### src/rtl/sample_interpolator.sv
// Buffers input samples in a 2-entry FIFO and emits 2^L linearly interpolated
// points per sample, one per advance pulse; flags underrun when a segment starts dry.
module sample_interpolator #(
  parameter int IN_BITS         = 16,
  parameter int MAX_INTERP_LOG2 = 4,
  parameter int L_BITS          = 3
) (
  input  logic               clk,
  input  logic               reset_n,
  input  logic               in_valid,
  output logic               in_ready,
  input  logic [IN_BITS-1:0] in_data,
  input  logic [L_BITS-1:0]  interp_log2,
  input  logic               advance,
  output logic [IN_BITS-1:0] u,
  output logic               underrun,
  input  logic               clear_underrun
);

  localparam int PH_BITS  = MAX_INTERP_LOG2;
  localparam int ACC_BITS = IN_BITS + MAX_INTERP_LOG2 + 1;
  localparam logic [L_BITS-1:0] L_MAX = L_BITS'(MAX_INTERP_LOG2);

  logic [IN_BITS-1:0]  fifo_mem [2];
  logic                rd_ptr, wr_ptr;
  logic [1:0]          count;
  logic                full, empty, push, pop;

  logic [IN_BITS-1:0]  p0, p1;
  logic [ACC_BITS-1:0] acc;
  logic [PH_BITS-1:0]  phase;
  logic [L_BITS-1:0]   l_cur;

  logic [IN_BITS:0]    delta;
  logic [ACC_BITS-1:0] delta_ext, acc_step, acc_end;
  logic [PH_BITS-1:0]  last_phase;
  logic [L_BITS-1:0]   shamt, l_next;
  logic                wrap;
  logic                unused_acc_msb;

  assign full     = (count == 2'd2);
  assign empty    = (count == 2'd0);
  assign in_ready = reset_n && !full;
  assign push     = in_valid && in_ready;

  assign last_phase = ~({PH_BITS{1'b1}} << l_cur);
  assign wrap       = (phase == last_phase);
  assign pop        = advance && wrap && !empty;

  assign delta     = {p1[IN_BITS-1], p1} - {p0[IN_BITS-1], p0};
  assign delta_ext = {{PH_BITS{delta[IN_BITS]}}, delta};
  assign shamt     = L_MAX - l_cur;
  assign acc_step  = delta_ext << shamt;
  assign acc_end   = {p1[IN_BITS-1], p1, {PH_BITS{1'b0}}};
  assign l_next    = (interp_log2 > L_MAX) ? L_MAX : interp_log2;

  // acc never leaves the p0..p1 range, so u is a plain floor slice
  assign u              = acc[IN_BITS+PH_BITS-1:PH_BITS];
  assign unused_acc_msb = acc[ACC_BITS-1];

  always_ff @(posedge clk) begin
    if (push) fifo_mem[wr_ptr] <= in_data;
  end

  always_ff @(posedge clk) begin
    if (!reset_n) begin
      rd_ptr   <= 1'b0;
      wr_ptr   <= 1'b0;
      count    <= 2'd0;
      p0       <= '0;
      p1       <= '0;
      acc      <= '0;
      phase    <= '0;
      l_cur    <= '0;
      underrun <= 1'b0;
    end else begin
      if (push) wr_ptr <= !wr_ptr;
      if (pop)  rd_ptr <= !rd_ptr;
      case ({push, pop})
        2'b10:   count <= count + 2'd1;
        2'b01:   count <= count - 2'd1;
        default: count <= count;
      endcase

      if (clear_underrun) underrun <= 1'b0;

      if (advance) begin
        if (wrap) begin
          // land exactly on the endpoint so rounding error never accumulates
          acc   <= acc_end;
          p0    <= p1;
          phase <= '0;
          l_cur <= l_next;
          if (!empty) p1 <= fifo_mem[rd_ptr];
          else        underrun <= 1'b1;
        end else begin
          acc   <= acc + acc_step;
          phase <= phase + 1'b1;
        end
      end
    end
  end

endmodule

### config.mk
export PLATFORM = asap7
export DESIGN_NAME = sample_interpolator
export DESIGN_NICKNAME = d
export VERILOG_FILES = /design/src/rtl/sample_interpolator.sv
export SDC_FILE = /design/constraint.sdc
export NUM_CORES = 1
export LEC_CHECK = 0
export BUFFER_PORTS_ARGS = -buffer_cell BUFx2_ASAP7_75t_R
export CAP_MARGIN = 10
export CORE_MARGIN = 1
export CORE_UTILIZATION = 39
export CORNER = TC
export CTS_BUF_LIST = BUFx2_ASAP7_75t_R
export CTS_CLUSTER_DIAMETER = 40
export DETAILED_ROUTE_END_ITERATION = 8
export PLACE_DENSITY = 0.56
export SLEW_MARGIN = 30
export SYNTH_ARGS = -nofsm -noshare
export SYNTH_HDL_FRONTEND = slang
export SYNTH_SLANG_ARGS = --single-unit
export TNS_END_PERCENT = 20
### constraint.sdc
# times in ps, capacitances in fF
create_clock -name clk -period 860 [get_ports clk]
set_input_delay 43 -clock clk [delete_from_list [all_inputs] [get_ports clk]]
set_output_delay 43 -clock clk [all_outputs]
set_load 10 [all_outputs]
Yosys cells after proc, flatten, opt, wreduce, memory -nomap -nowiden
Memory sizes are Yosys's and may differ from the RTL's. A register that Yosys moved wholly into a read port is not among the register bits.
Index checks and enable logic that the tools add are counted.
Widths: inputs -> output; s select.

cells by class
  add/subtract/negate cells = 6
  equal/unequal tests = 4
  $lt $le $gt $ge = 1
  shifts and indexed selects = 2
  bitwise logic cells = 2
  reduce and logical (&&, ||, !) cells = 13
  multiplexer cells = 10

operator list
  cell                 number
  $add 21x21->21       1
  $mux 21              1
  $shl 21x3->21        1
  $sub 16x16->17       1
  $mux 1               6
  $logic_not 1->1      5
  $add 4x1->4 const B  1
  $eq 2x2->1 const B   2
  $eq 4x4->1           1
  $logic_and 1x1->1    4
  $mux 4               1
  $not 4->4            1
  $pmux 2 s2           1
  $shl 4x3->4 const A  1
  $gt 3x3->1 const B   1
  $mux 3               1
  $reduce_and 3->1     1
  $sub 3x3->3 const A  1
  $add 2x1->2 const B  1
  $eq 2x1->1 const B   1
  $logic_not 2->1      1
  $reduce_and 2->1     1
  $reduce_bool 2->1    1
  $sub 2x1->2 const B  1
  $not 1->1            1

storage, ports and cells
  flip-flop bits (word level) = 49
  bits in writable memories = 32
  word-level logic and storage cells = 47
  input bits = 24
  memories = 1

memories
  memory    depth  bits a word  rd ports  clocked after Yosys merged registers in  write ports  line  text
  fifo_mem  2      16           1         1                                        1            24    logic [IN_BITS-1:0] fifo_mem [2];

Depth between registers and ports, before layout
Gate-level depths: netlist (run 1).

  depth in word-level cells = 7
  mapped depth = 21
  mapped depth without buffers = 20

Worst setup path after synthesis (run 1)
Ideal clock, no wire load.

  path kind = reg-to-reg
  from = register p1[1] (read register of fifo_mem)
  to = register acc[17]
  data required time = 839.2 ps
  arrival = 678.6 ps
  clock period less this slack = 699.4 ps
  stages on the path, launching flop included = 19
  slack = 160.6 ps
  path through = DFFHQNx1 -> OA211x2 -> AOI211x1 -> BUFx6f -> AOI211x1 -> OR4x1 -> AND2x2 -> MAJx2 -> MAJx2 -> FAx1 -> OA21x2 -> AO221x2 -> XNOR2x1 -> OR3x1 -> OA21x2 -> OA31x2 -> XOR2x1 -> OA222x2 -> NOR2x2

between the ends
  cells in the longest elaborated chain, start to end = 4

RTL lines
  element               line  text
  from (decl)           29    logic [IN_BITS-1:0] p0, p1;
  $sub 16x16->17        50    assign delta = {p1[IN_BITS-1], p1} - {p0[IN_BITS-1], p0};
  $shl 21x3->21         53    assign acc_step = delta_ext << shamt;
  $add 21x21->21        97    acc <= acc + acc_step;
  $mux 21               88    if (wrap) begin
  to (signal assigned)  90    acc <= acc_end;
  to (signal assigned)  97
  to (decl)             30    logic [ACC_BITS-1:0] acc;

No other way between the ends.
A chain may end at the register's enable or synchronous reset.

Final worst setup path (run 1)
Same ends and word-level chain as after synthesis.

==> summary.md, run 1 <==
| Metric | Value |
|---|---|
| Die height | `18.9 um` |
| Synth area leader | `DFFHQNx1` |
| I/O Buffers | `41` |
| Hold buffers post-CTS | `36` |
| VDD IR max | `1.55 mV` |
| Yosys warnings | `1` |
| Area share of fa/ha/maj cells after synthesis | `3.04%` |
| Final HPWL DP | `1700 um` |
| Complex-gate fraction of the synthesized area | `28.9%` |
| Reg2Reg Depth | `18` |
| Post-CTS Setup Bufs | `0` |
| Routed len/inst | `2.11 um` |
| Placed insts | `between 1000 and 1500` |
| Share of cells above drive strength 1 | `38.8%` |
| Vias in the first global route | `~7000` |
| Initial DRC count | `between 150 and 200` |
| R2R setup slack | `125 ps` |
| Vias | `a little under 8000` |
| Worst-margin pin slew | `148 ps` |
| Count of state elements after synthesis | `96` |
| Drt drc | `0` |
| RePlAce Congestion | `0.591` |
| Starting Density | `39.4%` |
| Fin cells | `1073` |
| CP endpoint kind | `flip-flop` |
| RSZ-0062 raised after global routing | `no` |
| Peak fanout along the critical path | `14` |
| Hold Crit Class | `input pin to flip-flop` |
| Setup TNS | `0 ps` |
| Crit share post-route | `between 80% and 90%` |
| Hold EP | `count[1]` |
| Top cell type's share of synthesized area | `25.2%` |
| Clock H-tree levels | `3` |
| DR vias/cell | `7.34` |
| XOR/XNOR share of the synthesized area | `under 10%` |
| Post-synth top flop | `DFFHQNx1` |
| Worst EP required | `slightly above 900 ps` |
| FMAX | `roughly 1.4 GHz` |
| Critical path arrival | `794 ps` |
| P&R area growth vs syn | `5.73%` |
| Synth Net Count | `940` |
| Clk slew on worst S/H paths | `46 ps` |
| Most frequent cells in the layout | `DFFHQNx1 (96), AO21x1 (86), BUFx2 (86)` |
| Fin area | `117 um^2` |
| Fin. Hold Viols | `0` |
| Post-route core utilization | `41.7%` |
| Gr usage total | `7.69%` |
| Die width | `18.9 um` |
| Main combinational cell family by area after synthesis | `compound AO/OA/AOI/OAI gates` |
| Crit path time final | `735 ps` |
| Clk_skew | `between 7 and 8 ps` |
| Syn avg cell area | `0.122 um^2` |
| Total grt overflow | `0` |
| Async SR Flop Fraction | `0%` |
| Total power | `773 uW` |
| Commonest non-fill, non-tap cell in the layout | `DFFHQNx1` |
| Simple-Gate Fraction of Synth Area | `26.2%` |
| CTS tree | `built` |
| Synth cell types | `50` |
| Hold_sp | `in_valid` |
| CTS Root Cell | `BUFx2` |
| Boundary pin count | `42` |
| Routed Antenna Nets | `0` |
| # resized after CTS | `0` |
| Final number of max-transition violations | `0` |
| Sequential-to-total area share from yosys stat | `25.2%` |
| Row count | `62` |
| Worst-Skew Late Latency | `75 ps` |
| CTS Sinks | `96` |
| Reg2reg end | `acc[17]` |
| Worst Hold Depth | `4` |
| Largest net degree at the start of global routing | `60` |
| CTS Buf Count | `9` |
| Synth top area cells | `DFFHQNx1 (25%), AO21x1 (6.8%), XNOR2x2 (6.2%), NOR2x1 (6.0%), NAND2x1 (5.0%)` |
| Max-Slew Margin vs Limit | `53.8%` |
| Critical R2R Launch | `p1[1]` |
| LEAKAGE | `roughly 0.10 uW` |
| Fin nets | `973` |
| Endpoints failing setup | `0` |
| DR pass1 iterations | `4` |
| CP Class | `flip-flop to flip-flop` |
| Antenna Cells | `0` |
| Max_cap viols | `0` |
| DP Area | `113 um^2` |
| Die ar. | `between 300 and 400 um^2` |
| Core Region | `between 200 and 300 um^2` |
| Final WL | `between 2000 and 2500 um` |
| Critical Path Start Type | `flip-flop` |
| First-pass GRT wire length | `~3600 um` |
| Pwr Density | `6580 nW/um^2` |
| Syn Inst Count | `a little over 900` |
| Status | `completed` |
| Max Root-Sink Buffers | `2` |
| Netlist Area Pre-Place | `111 um^2` |
==> worst max-delay path, cell delays in order (launching register included) <==
cell      delay (ps)
DFFHQNx1          83
OA211x2           56
AOI211x1          16
BUFx3             34
AOI211x1          36
OR4x1             52
AND2x2            26
MAJx2             27
MAJx2             30
FAx1              83
OA211x2           53
AOI21x1           22
AOI211x1          32
OR3x1             40
OA21x2            25
OA31x2            30
XOR2x1            25
OA222x2           34
NOR2x2            10
==> cell families (layout without fill, tap and decap cells) <==
kind of cell    count (synthesis)  count (layout)
simple gates                  313             313
compound gates                274             274
buf+inv                       146             184
flops                          96              96
xor+xnor                       59              59
fa+ha+maj                      23              23
==> metal layers <==
metal	global-route usage [%]	wire, um	share of wire, %
M2	19.3	1030	45
M3	14.9	1080	48
M4	1.79	127	5.6
M5	1.31	29	1.3
M6	0	0	0
M7	0	0	0
==> registers in the layout, summed over array words and instances, names as in the netlist <==
signal / count
wr_ptr: 1
fifo_mem: 32
rd_ptr: 1
count: 2
p1: 16
underrun: 1
l_cur: 3
phase: 4
acc: 20
p0: 16
==> synthesized netlist by cell type (10+ instances only) <==
library cell   n
AND2x2        52
AND3x1        20
AND4x1        14
AO21x1        86
AO22x1        15
AO32x1        14
AOI211x1      11
AOI21x1       11
BUFx2         55
DFFHQNx1      96
INVx1         76
MAJx2         18
NAND2x1       64
NOR2x1        76
OA211x2       47
OA21x2        32
OAI21x1       25
OR2x2         27
OR3x1         21
OR4x1         17
XNOR2x2       43
XOR2x2        10
==> worst max-delay path by stage <==
stage	from	endpoint	slack, ps	depth (start not counted)
6_report	p1[1]	acc[17]	125	18
3_5_place_dp	p1[1]	acc[17]	134	18
4_1_cts	p1[1]	acc[17]	125	18
5_1_grt	p1[1]	acc[17]	99	18
3_3_place_gp	p1[1]	acc[17]	147	18
2_1_floorplan	p1[1]	acc[17]	161	18
==> report_power, final <==
part           switching (uW)  total, uW  leakage (uW)  internal [uW]
sequential               27.8        201        0.0216            173
clock                    49.1       63.8       0.00128           14.7
combinational             253        508        0.0772            255
==> area by class of cell <==
cell class                 instances  area, um^2
fill                            1534         165
inverter                          79        3.50
clock inverter                     7       0.802
sequential                        96        28.0
clock buffer                       9       0.656
tap                              124        3.62
timing repair buffer              89        6.66
multi-input combinational        669        74.2
==> stage by stage <==
stage	hold slack [ps]	setup WS (ps)
after floorplan	51.2	161
after global placement	69.1	147
after detailed placement	69.6	134
after CTS	3.78	125
after global routing	1.24	98.7
final	10.9	125
Note: power is estimated with default switching activity, not from simulation.
==> run 2: changes to the inputs <==
--- a/config.mk
+++ b/config.mk
@@ -5,7 +5,6 @@
 export SDC_FILE = /design/constraint.sdc
 export NUM_CORES = 1
 export LEC_CHECK = 0
-export BUFFER_PORTS_ARGS = -buffer_cell BUFx2_ASAP7_75t_R
 export CAP_MARGIN = 10
 export CORE_MARGIN = 1
 export CORE_UTILIZATION = 39
@@ -13,7 +12,8 @@
 export CTS_BUF_LIST = BUFx2_ASAP7_75t_R
 export CTS_CLUSTER_DIAMETER = 40
 export DETAILED_ROUTE_END_ITERATION = 8
-export PLACE_DENSITY = 0.56
+export DONT_BUFFER_PORTS = 1
+export PLACE_DENSITY = 0.55
 export SLEW_MARGIN = 30
 export SYNTH_ARGS = -nofsm -noshare
 export SYNTH_HDL_FRONTEND = slang
==> run 2 against run 1 <==
Compared with the run above: power up 0.16%; worst setup slack about the same; cell count about the same; via count up 0.18%; critical path depth unchanged; non-clock buffer count down 1; worst hold slack worse by 8.3 ps; first-iteration DRC count up 7.3%; sequential power about the same; utilization about the same.
==> summary.md, run 2 (same netlist as run 1, synthesis figures left out) <==
| Metric | Value |
|---|---|
| Status | `completed` |
| Largest net degree at the start of global routing | `58 (-3.3%)` |
| Reg2reg end | `acc[17]` |
| Die width | `18.9 um (unchanged)` |
| Crit path time final | `735 ps (-0.00100 ps)` |
| Critical R2R Launch | `p1[1]` |
| RSZ-0062 raised after global routing | `no` |
| CTS Sinks | `96 (unchanged)` |
| Routed Antenna Nets | `0 (unchanged)` |
| Top Registers | `fifo_mem: 32 flops, acc: 20 flops` |
| Die ar. | `356 um^2 (unchanged)` |
| Reg2Reg Depth | `18 (unchanged)` |
| Row count | `62 (unchanged)` |
| CP Class | `flip-flop to flip-flop` |
| CP endpoint kind | `flip-flop` |
| Worst-margin pin slew | `188 ps (+40.2 ps)` |
| Antenna Cells | `0 (unchanged)` |
| I/O Buffers | `0 (-100%)` |
| Vias in the first global route | `7027 (-0.14%)` |
| DR pass1 iterations | `3 (-1)` |
| Final HPWL DP | `1710 um (+0.75%)` |
| Worst path slowest cell | `DFFHQNx1` |
| Final number of max-transition violations | `0 (unchanged)` |
| DR WL M4 | `142 um (+12%)` |
| Fin nets | `972 (-0.10%)` |
| Pwr Density | `6600 nW/um^2 (+0.24%)` |
| Biggest register | `fifo_mem` |
| Peak fanout along the critical path | `14 (unchanged)` |
| Post-CTS Setup Bufs | `0 (unchanged)` |
| # resized after CTS | `0 (unchanged)` |
| LEAKAGE | `0.0993 uW (-0.72%)` |
| Total grt overflow | `0 (unchanged)` |
| Crit share post-route | `85.5% (about the same)` |
| P&R area growth vs syn | `5.64% (about the same)` |
| Critical path launch point | `p1[1]` |
| Boundary pin count | `42 (unchanged)` |
| Largest delay share family, worst path | `compound AO/OA/AOI/OAI gates` |
| Hold_sp | `reset_n` |
| Critical Path Start Type | `flip-flop` |
| Clk slew on worst S/H paths | `49 ps (+3 ps)` |
| Most used cell, CP | `AOI211x1` |
| CP max stage delay | `84 ps (about the same)` |
| CTS Buf Count | `9 (unchanged)` |
| Crit. path cell count | `18 (unchanged)` |
| Max_cap viols | `0 (unchanged)` |
| DRT M2 WL | `1040 um (+1.6%)` |
| Core Region | `282 um^2 (unchanged)` |
| Total power | `775 uW (+0.16%)` |
| Share of cells above drive strength 1 | `38.7% (-0.065 points)` |
| Max reg flops | `32 (unchanged)` |
| R2R setup slack | `125 ps (about the same)` |
| Initial DRC count | `205 (+7.3%)` |
| CTS Root Cell | `BUFx2` |
| Commonest non-fill, non-tap cell in the layout | `DFFHQNx1` |
| Drt drc | `0 (unchanged)` |
| FMAX | `1.36 GHz (unchanged)` |
| Cell Chain, Critical Path | `OA211x2 -> AOI211x1 -> BUFx3 -> AOI211x1 -> OR4x1 -> AND2x2 -> MAJx2 -> MAJx2 -> FAx1 -> OA211x2 -> AOI21x1 -> AOI211x1 -> OR3x1 -> OA21x2 -> OA31x2 -> XOR2x1 -> OA222x2 -> NOR2x2` |
| FILL cells | `1447 (-5.7%)` |
| Final WL | `2330 um (+2.7%)` |
| Hold Crit Class | `input pin to flip-flop` |
| Buffers plus inverters on the worst setup path | `1 (unchanged)` |
| Vias | `7888 (+0.18%)` |
| Critical Path End | `acc[17]` |
| DR vias/cell | `7.36 (+0.27%)` |
| First-pass GRT wire length | `3630 um (+1.9%)` |
| Setup TNS | `0 ps (unchanged)` |
| WL M3 | `1110 um (+2.6%)` |
| Clock H-tree levels | `3 (unchanged)` |
| Clk_skew | `9.56 ps (+1.72 ps)` |
| Gr usage total | `7.92% (+0.23 points)` |
| Endpoints failing setup | `0 (unchanged)` |
| Hold buffers post-CTS | `76 (+110%)` |
| Critical path arrival | `795 ps (about the same)` |
| Worst-Skew Late Latency | `77 ps (+3 ps)` |
| Die height | `18.9 um (unchanged)` |
| Most frequent cells in the layout | `DFFHQNx1 (96), BUFx2 (89), AO21x1 (86)` |
| VDD IR max | `1.41 mV (-9.6%)` |
| RePlAce Congestion | `0.591 (-0.12%)` |
| CTS tree | `built` |
| Routed len/inst | `2.17 um (+2.8%)` |
| Max Root-Sink Buffers | `2 (unchanged)` |
| Top sig layer | `M5` |
| Max-Slew Margin vs Limit | `41.2% (-13 points)` |
| Starting Density | `39.4% (unchanged)` |
| Fin. Hold Viols | `0 (unchanged)` |
| Worst EP required | `920 ps (about the same)` |
## run 2: cell types whose count changed in the layout (fill, tap and decap cells not counted), sizes merged
cell / delta
INV: -3
BUF: +2
## run 2: where the power goes
group	internal (uW)	switching, uW
sequential	174	27.9
clock	16.6	48.0
combinational	255	253
## run 2: area by class of cell
type	count	area [um^2]	area share, %
clock buffers	12	0.875	0.745
clock inverters	4	0.569	0.484
inverters	79	3.50	2.98
multi-input cells	669	74.2	63.3
flip-flops and latches	96	28.0	23.9
well taps	124	3.62	3.08
repair buffers	88	6.58	5.60
## run 2: through the flow
step / cell area, um^2 / setup WS [ps] / cells / util [%] / hold WS [ps]
3_5_place_dp: 110 / 135 / 979 / 39.1 / 49.8
3_3_place_gp: 110 / 146 / 979 / 39.1 / 48.7
5_1_grt: 117 / 100 / 1072 / 41.6 / 0.354
4_1_cts: 117 / 125 / 1071 / 41.6 / 3.00
6_report: 117 / 125 / 1072 / 41.6 / 2.57
2_1_floorplan: 111 / 161 / 911 / - / 51.2
## run 2: layer usage
metal,GRT usage [%],vias to the layer above
M6,0,0
M3,15.6,284
M2,19.2,4348
M4,2.17,31
M5,1.40,0
M1,-,3225
M7,0,-
## run 2: how the worst min path moves through the flow
stage,slack (ps),cells after the start,to
floorplan,51,1,fifo_mem[0][0]
global placement,49,1,count[1]
detailed placement,50,1,count[1]
CTS,3,2,acc[17]
global route,0.4,2,acc[17]
finish,3,2,acc[17]
==> run 3: changes to the inputs <==
--- a/config.mk
+++ b/config.mk
@@ -5,6 +5,7 @@
 export SDC_FILE = /design/constraint.sdc
 export NUM_CORES = 1
 export LEC_CHECK = 0
+export ABC_AREA = 1
 export CAP_MARGIN = 10
 export CORE_MARGIN = 1
 export CORE_UTILIZATION = 39
==> run 3 against run 2 <==
Compared with the run above: routed wire length is 4.0% higher; highest routed layer unchanged; non-clock buffer count is 20 lower; critical path type unchanged; clock skew is 0.92 ps lower; cell count is 14% higher; die area is 8.3% higher; via count is 5.5% higher; worst setup slack better by 33 ps; final area is 8.3% higher; synthesized cell count is 18% higher; largest cell class unchanged.
==> summary.md, run 3 <==
| Metric | Value |
|---|---|
| Most frequent cells in the layout | `INVx1 (140), AOI21x1 (133), NAND2x1 (115)` |
| Share of cells above drive strength 1 | `25.8% (-13 points)` |
| Antenna Cells | `0 (unchanged)` |
| Post-synth top flop | `DFFHQNx1` |
| CTS tree | `built` |
| Routed Antenna Nets | `0 (unchanged)` |
| Biggest register | `fifo_mem` |
| Syn Inst Count | `1074 (+18%)` |
| Max_cap viols | `0 (unchanged)` |
| Max reg flops | `32 (unchanged)` |
| CP endpoint kind | `flip-flop` |
| Boundary pin count | `42 (unchanged)` |
| DR pass1 iterations | `3 (unchanged)` |
| Status | `completed` |
| Core Region | `309 um^2 (+9.5%)` |
| Final number of max-transition violations | `0 (unchanged)` |
| Final WL | `2420 um (+4.0%)` |
| Endpoints failing setup | `0 (unchanged)` |
| Critical Path Start Type | `flip-flop` |
| Total power | `1210 uW (+57%)` |
| Gr usage total | `7.90% (-0.023 points)` |
| Final WS setup | `158 ps (+33.0 ps)` |
| Top Registers | `fifo_mem: 32 flops, acc: 20 flops` |
| Clk_skew | `8.64 ps (-0.922 ps)` |
| DR vias/cell | `6.80 (-7.6%)` |
| FILL cells | `1624 (+12%)` |
| CTS Buf Count | `9 (unchanged)` |
| Crit share post-route | `81.7% (-3.8 points)` |
| RSZ-0062 raised after global routing | `no` |
| CP Class | `flip-flop to flip-flop` |
| Fin nets | `1119 (+15%)` |
| CTS Root Cell | `BUFx2` |
| Max-Slew Margin vs Limit | `39.2% (-2.0 points)` |
| Initial DRC count | `88 (-57%)` |
| Setup TNS | `0 ps (unchanged)` |
| Max Root-Sink Buffers | `2 (unchanged)` |
| Hold Crit Class | `input pin to flip-flop` |
| Syn avg cell area | `0.113 um^2 (-7.3%)` |
| Cell Chain, Critical Path | `BUFx3 -> INVx5 -> NAND2x1 -> AND2x2 -> INVx2 -> AND2x2 -> AOI21x1 -> INVx1 -> NAND2x1 -> FAx1 -> FAx1 -> INVx1 -> MAJx2 -> AOI21x1 -> OAI21x1 -> NAND2x1 -> AOI21x1 -> AOI21x1 -> INVx2 -> NAND2x1 -> NAND2x1 -> AOI21x1` |
| Die width | `19.6 um (+4.0%)` |
| Worst EP required | `921 ps (+2 ps)` |
| Worst-margin pin slew | `194 ps (+6.39 ps)` |
| Worst-Skew Late Latency | `76 ps (about the same)` |
| Synth area leader | `DFFHQNx1` |
| Clk slew on worst S/H paths | `54 ps (+5 ps)` |
| Die ar. | `386 um^2 (+8.3%)` |
| Fin cells | `1224 (+14%)` |
| Synth Net Count | `1103 (+17%)` |
| I/O Buffers | `0 (unchanged)` |
| CTS Sinks | `96 (unchanged)` |
| RePlAce Congestion | `0.566 (-4.1%)` |
| Drt drc | `0 (unchanged)` |
| Worst path slowest cell | `DFFHQNx2` |
| DR WL M4 | `113 um (-20%)` |
| Critical path arrival | `764 ps (-31 ps)` |
| # resized after CTS | `0 (unchanged)` |
| Count of state elements after synthesis | `96 (unchanged)` |
| Area occupied by multi-input gates | `81.2 um^2 (+9.3%)` |
| Pwr Density | `9550 nW/um^2 (+45%)` |
| Crit path time final | `702 ps (-33.0 ps)` |
| Place WS | `166 ps (+31.3 ps)` |
| Netlist Area Pre-Place | `121 um^2 (+9.3%)` |
| Final HPWL DP | `1920 um (+12%)` |
| P&R area growth vs syn | `4.70%` |
| CP max stage delay | `68 ps (-16 ps)` |
| LEAKAGE | `0.110 uW (+11%)` |
| Vias | `8324 (+5.5%)` |
| Routed len/inst | `1.98 um (-9.0%)` |
| Yosys warnings | `1 (unchanged)` |
| Synth cell types | `40 (-20%)` |
| Fin. Hold Viols | `0 (unchanged)` |
| Synth top area cells | `DFFHQNx1 (23%), AOI21x1 (13%), OAI21x1 (10%), NAND2x1 (8.3%), OA21x2 (6.5%)` |
| Async SR Flop Fraction | `0% (unchanged)` |
| Most instantiated library cell after synthesis | `INVx1` |
| Peak fanout along the critical path | `33 (+19)` |
| First-pass GRT wire length | `3910 um (+7.7%)` |
| Placed insts | `1147 (+17%)` |
| Commonest non-fill, non-tap cell in the layout | `INVx1` |
| WL M3 | `1140 um (+3.0%)` |
| Largest net degree at the start of global routing | `50 (-14%)` |
| VDD IR max | `2.53 mV (+80%)` |
| Total grt overflow | `0 (unchanged)` |
| FMAX | `1.42 GHz (+4.7%)` |
| Clock H-tree levels | `3 (unchanged)` |
| Starting Density | `39.3% (-0.10 points)` |
| Sequential-to-total area share from yosys stat | `23.1% (-2.1 points)` |
| DRT M2 WL | `1140 um (+9.1%)` |
| Top cell type's share of synthesized area | `23.1% (-2.1 points)` |
| Row count | `65 (+4.8%)` |
| Die height | `19.6 um (+4.0%)` |
| Most instantiated cells after synthesis | `INVx1 (140), AOI21x1 (133), NAND2x1 (115)` |
| Reg area | `28.0 um^2 (about the same)` |
| Vias in the first global route | `7772 (+11%)` |
## run 3: cell families after synthesis
group,synth area share (%)
AO/OA/AOI/OAI,36.7
XOR/XNOR,4.24
adder cells (fa/ha/maj),0.949
buffers and inverters,10.1
flip-flops,23.1
AND/OR/NAND/NOR,25.0
## run 3: worst paths after layout
path                         end  cells past startpoint  slack, ps            from
setup / recovery         acc[16]                     22        158        l_cur[0]
hold / removal    fifo_mem[0][1]                      4         10      in_data[1]
setup reg to reg         acc[16]                     22        158        l_cur[0]
hold reg to reg   fifo_mem[0][6]                      2         64  fifo_mem[0][6]
## run 3: report_power, final
group          total, uW  leakage [uW]  switching, uW  internal, uW
Sequential           218        0.0215           27.5           191
Combinational        928        0.0874            598           330
Clock               68.2       0.00139           52.5          15.7
## run 3: layer usage
metal  part of all wire [%]  up-vias  global-route usage [%]
M6                        0        0                       0
M3                       47      218                    15.3
M2                       47     4571                    20.1
M5                      1.0        0                    1.03
M4                      4.7       25                    1.80
M7                        0        -                       0
M1                        -     3510                       -
## run 3: final cells by class
class | instances | share of cell area, %
multi-input cells | 759 | 63.9
flip-flops and latches | 96 | 22.0
inverters | 156 | 5.62
repair buffers | 68 | 3.97
well taps | 130 | 2.98
clock inverters | 6 | 0.998
clock buffers | 9 | 0.516
## run 3: through the flow
step	utilization (%)	area, um^2	hold slack, ps
floorplan	-	121	53.8
global placement	39.1	121	51.1
detailed placement	39.1	121	51.0
CTS	41.1	127	4.02
global route	41.1	127	0.303
finish	41.1	127	9.72
## run 3: timing repair
action,4_1_cts,5_1_grt
setup buffers,0,0
hold buffers,61,1
endpoints found under the hold margin,83,1
## run 3: critical path, delay by kind of cell, from the launching register on
family	cells	cell delay (ps)
DFF	1	68
adders and majority gates	3	118
buffers and inverters	6	211
AOI/OAI and AO/OA	6	110
and+or+nand+nor	7	168
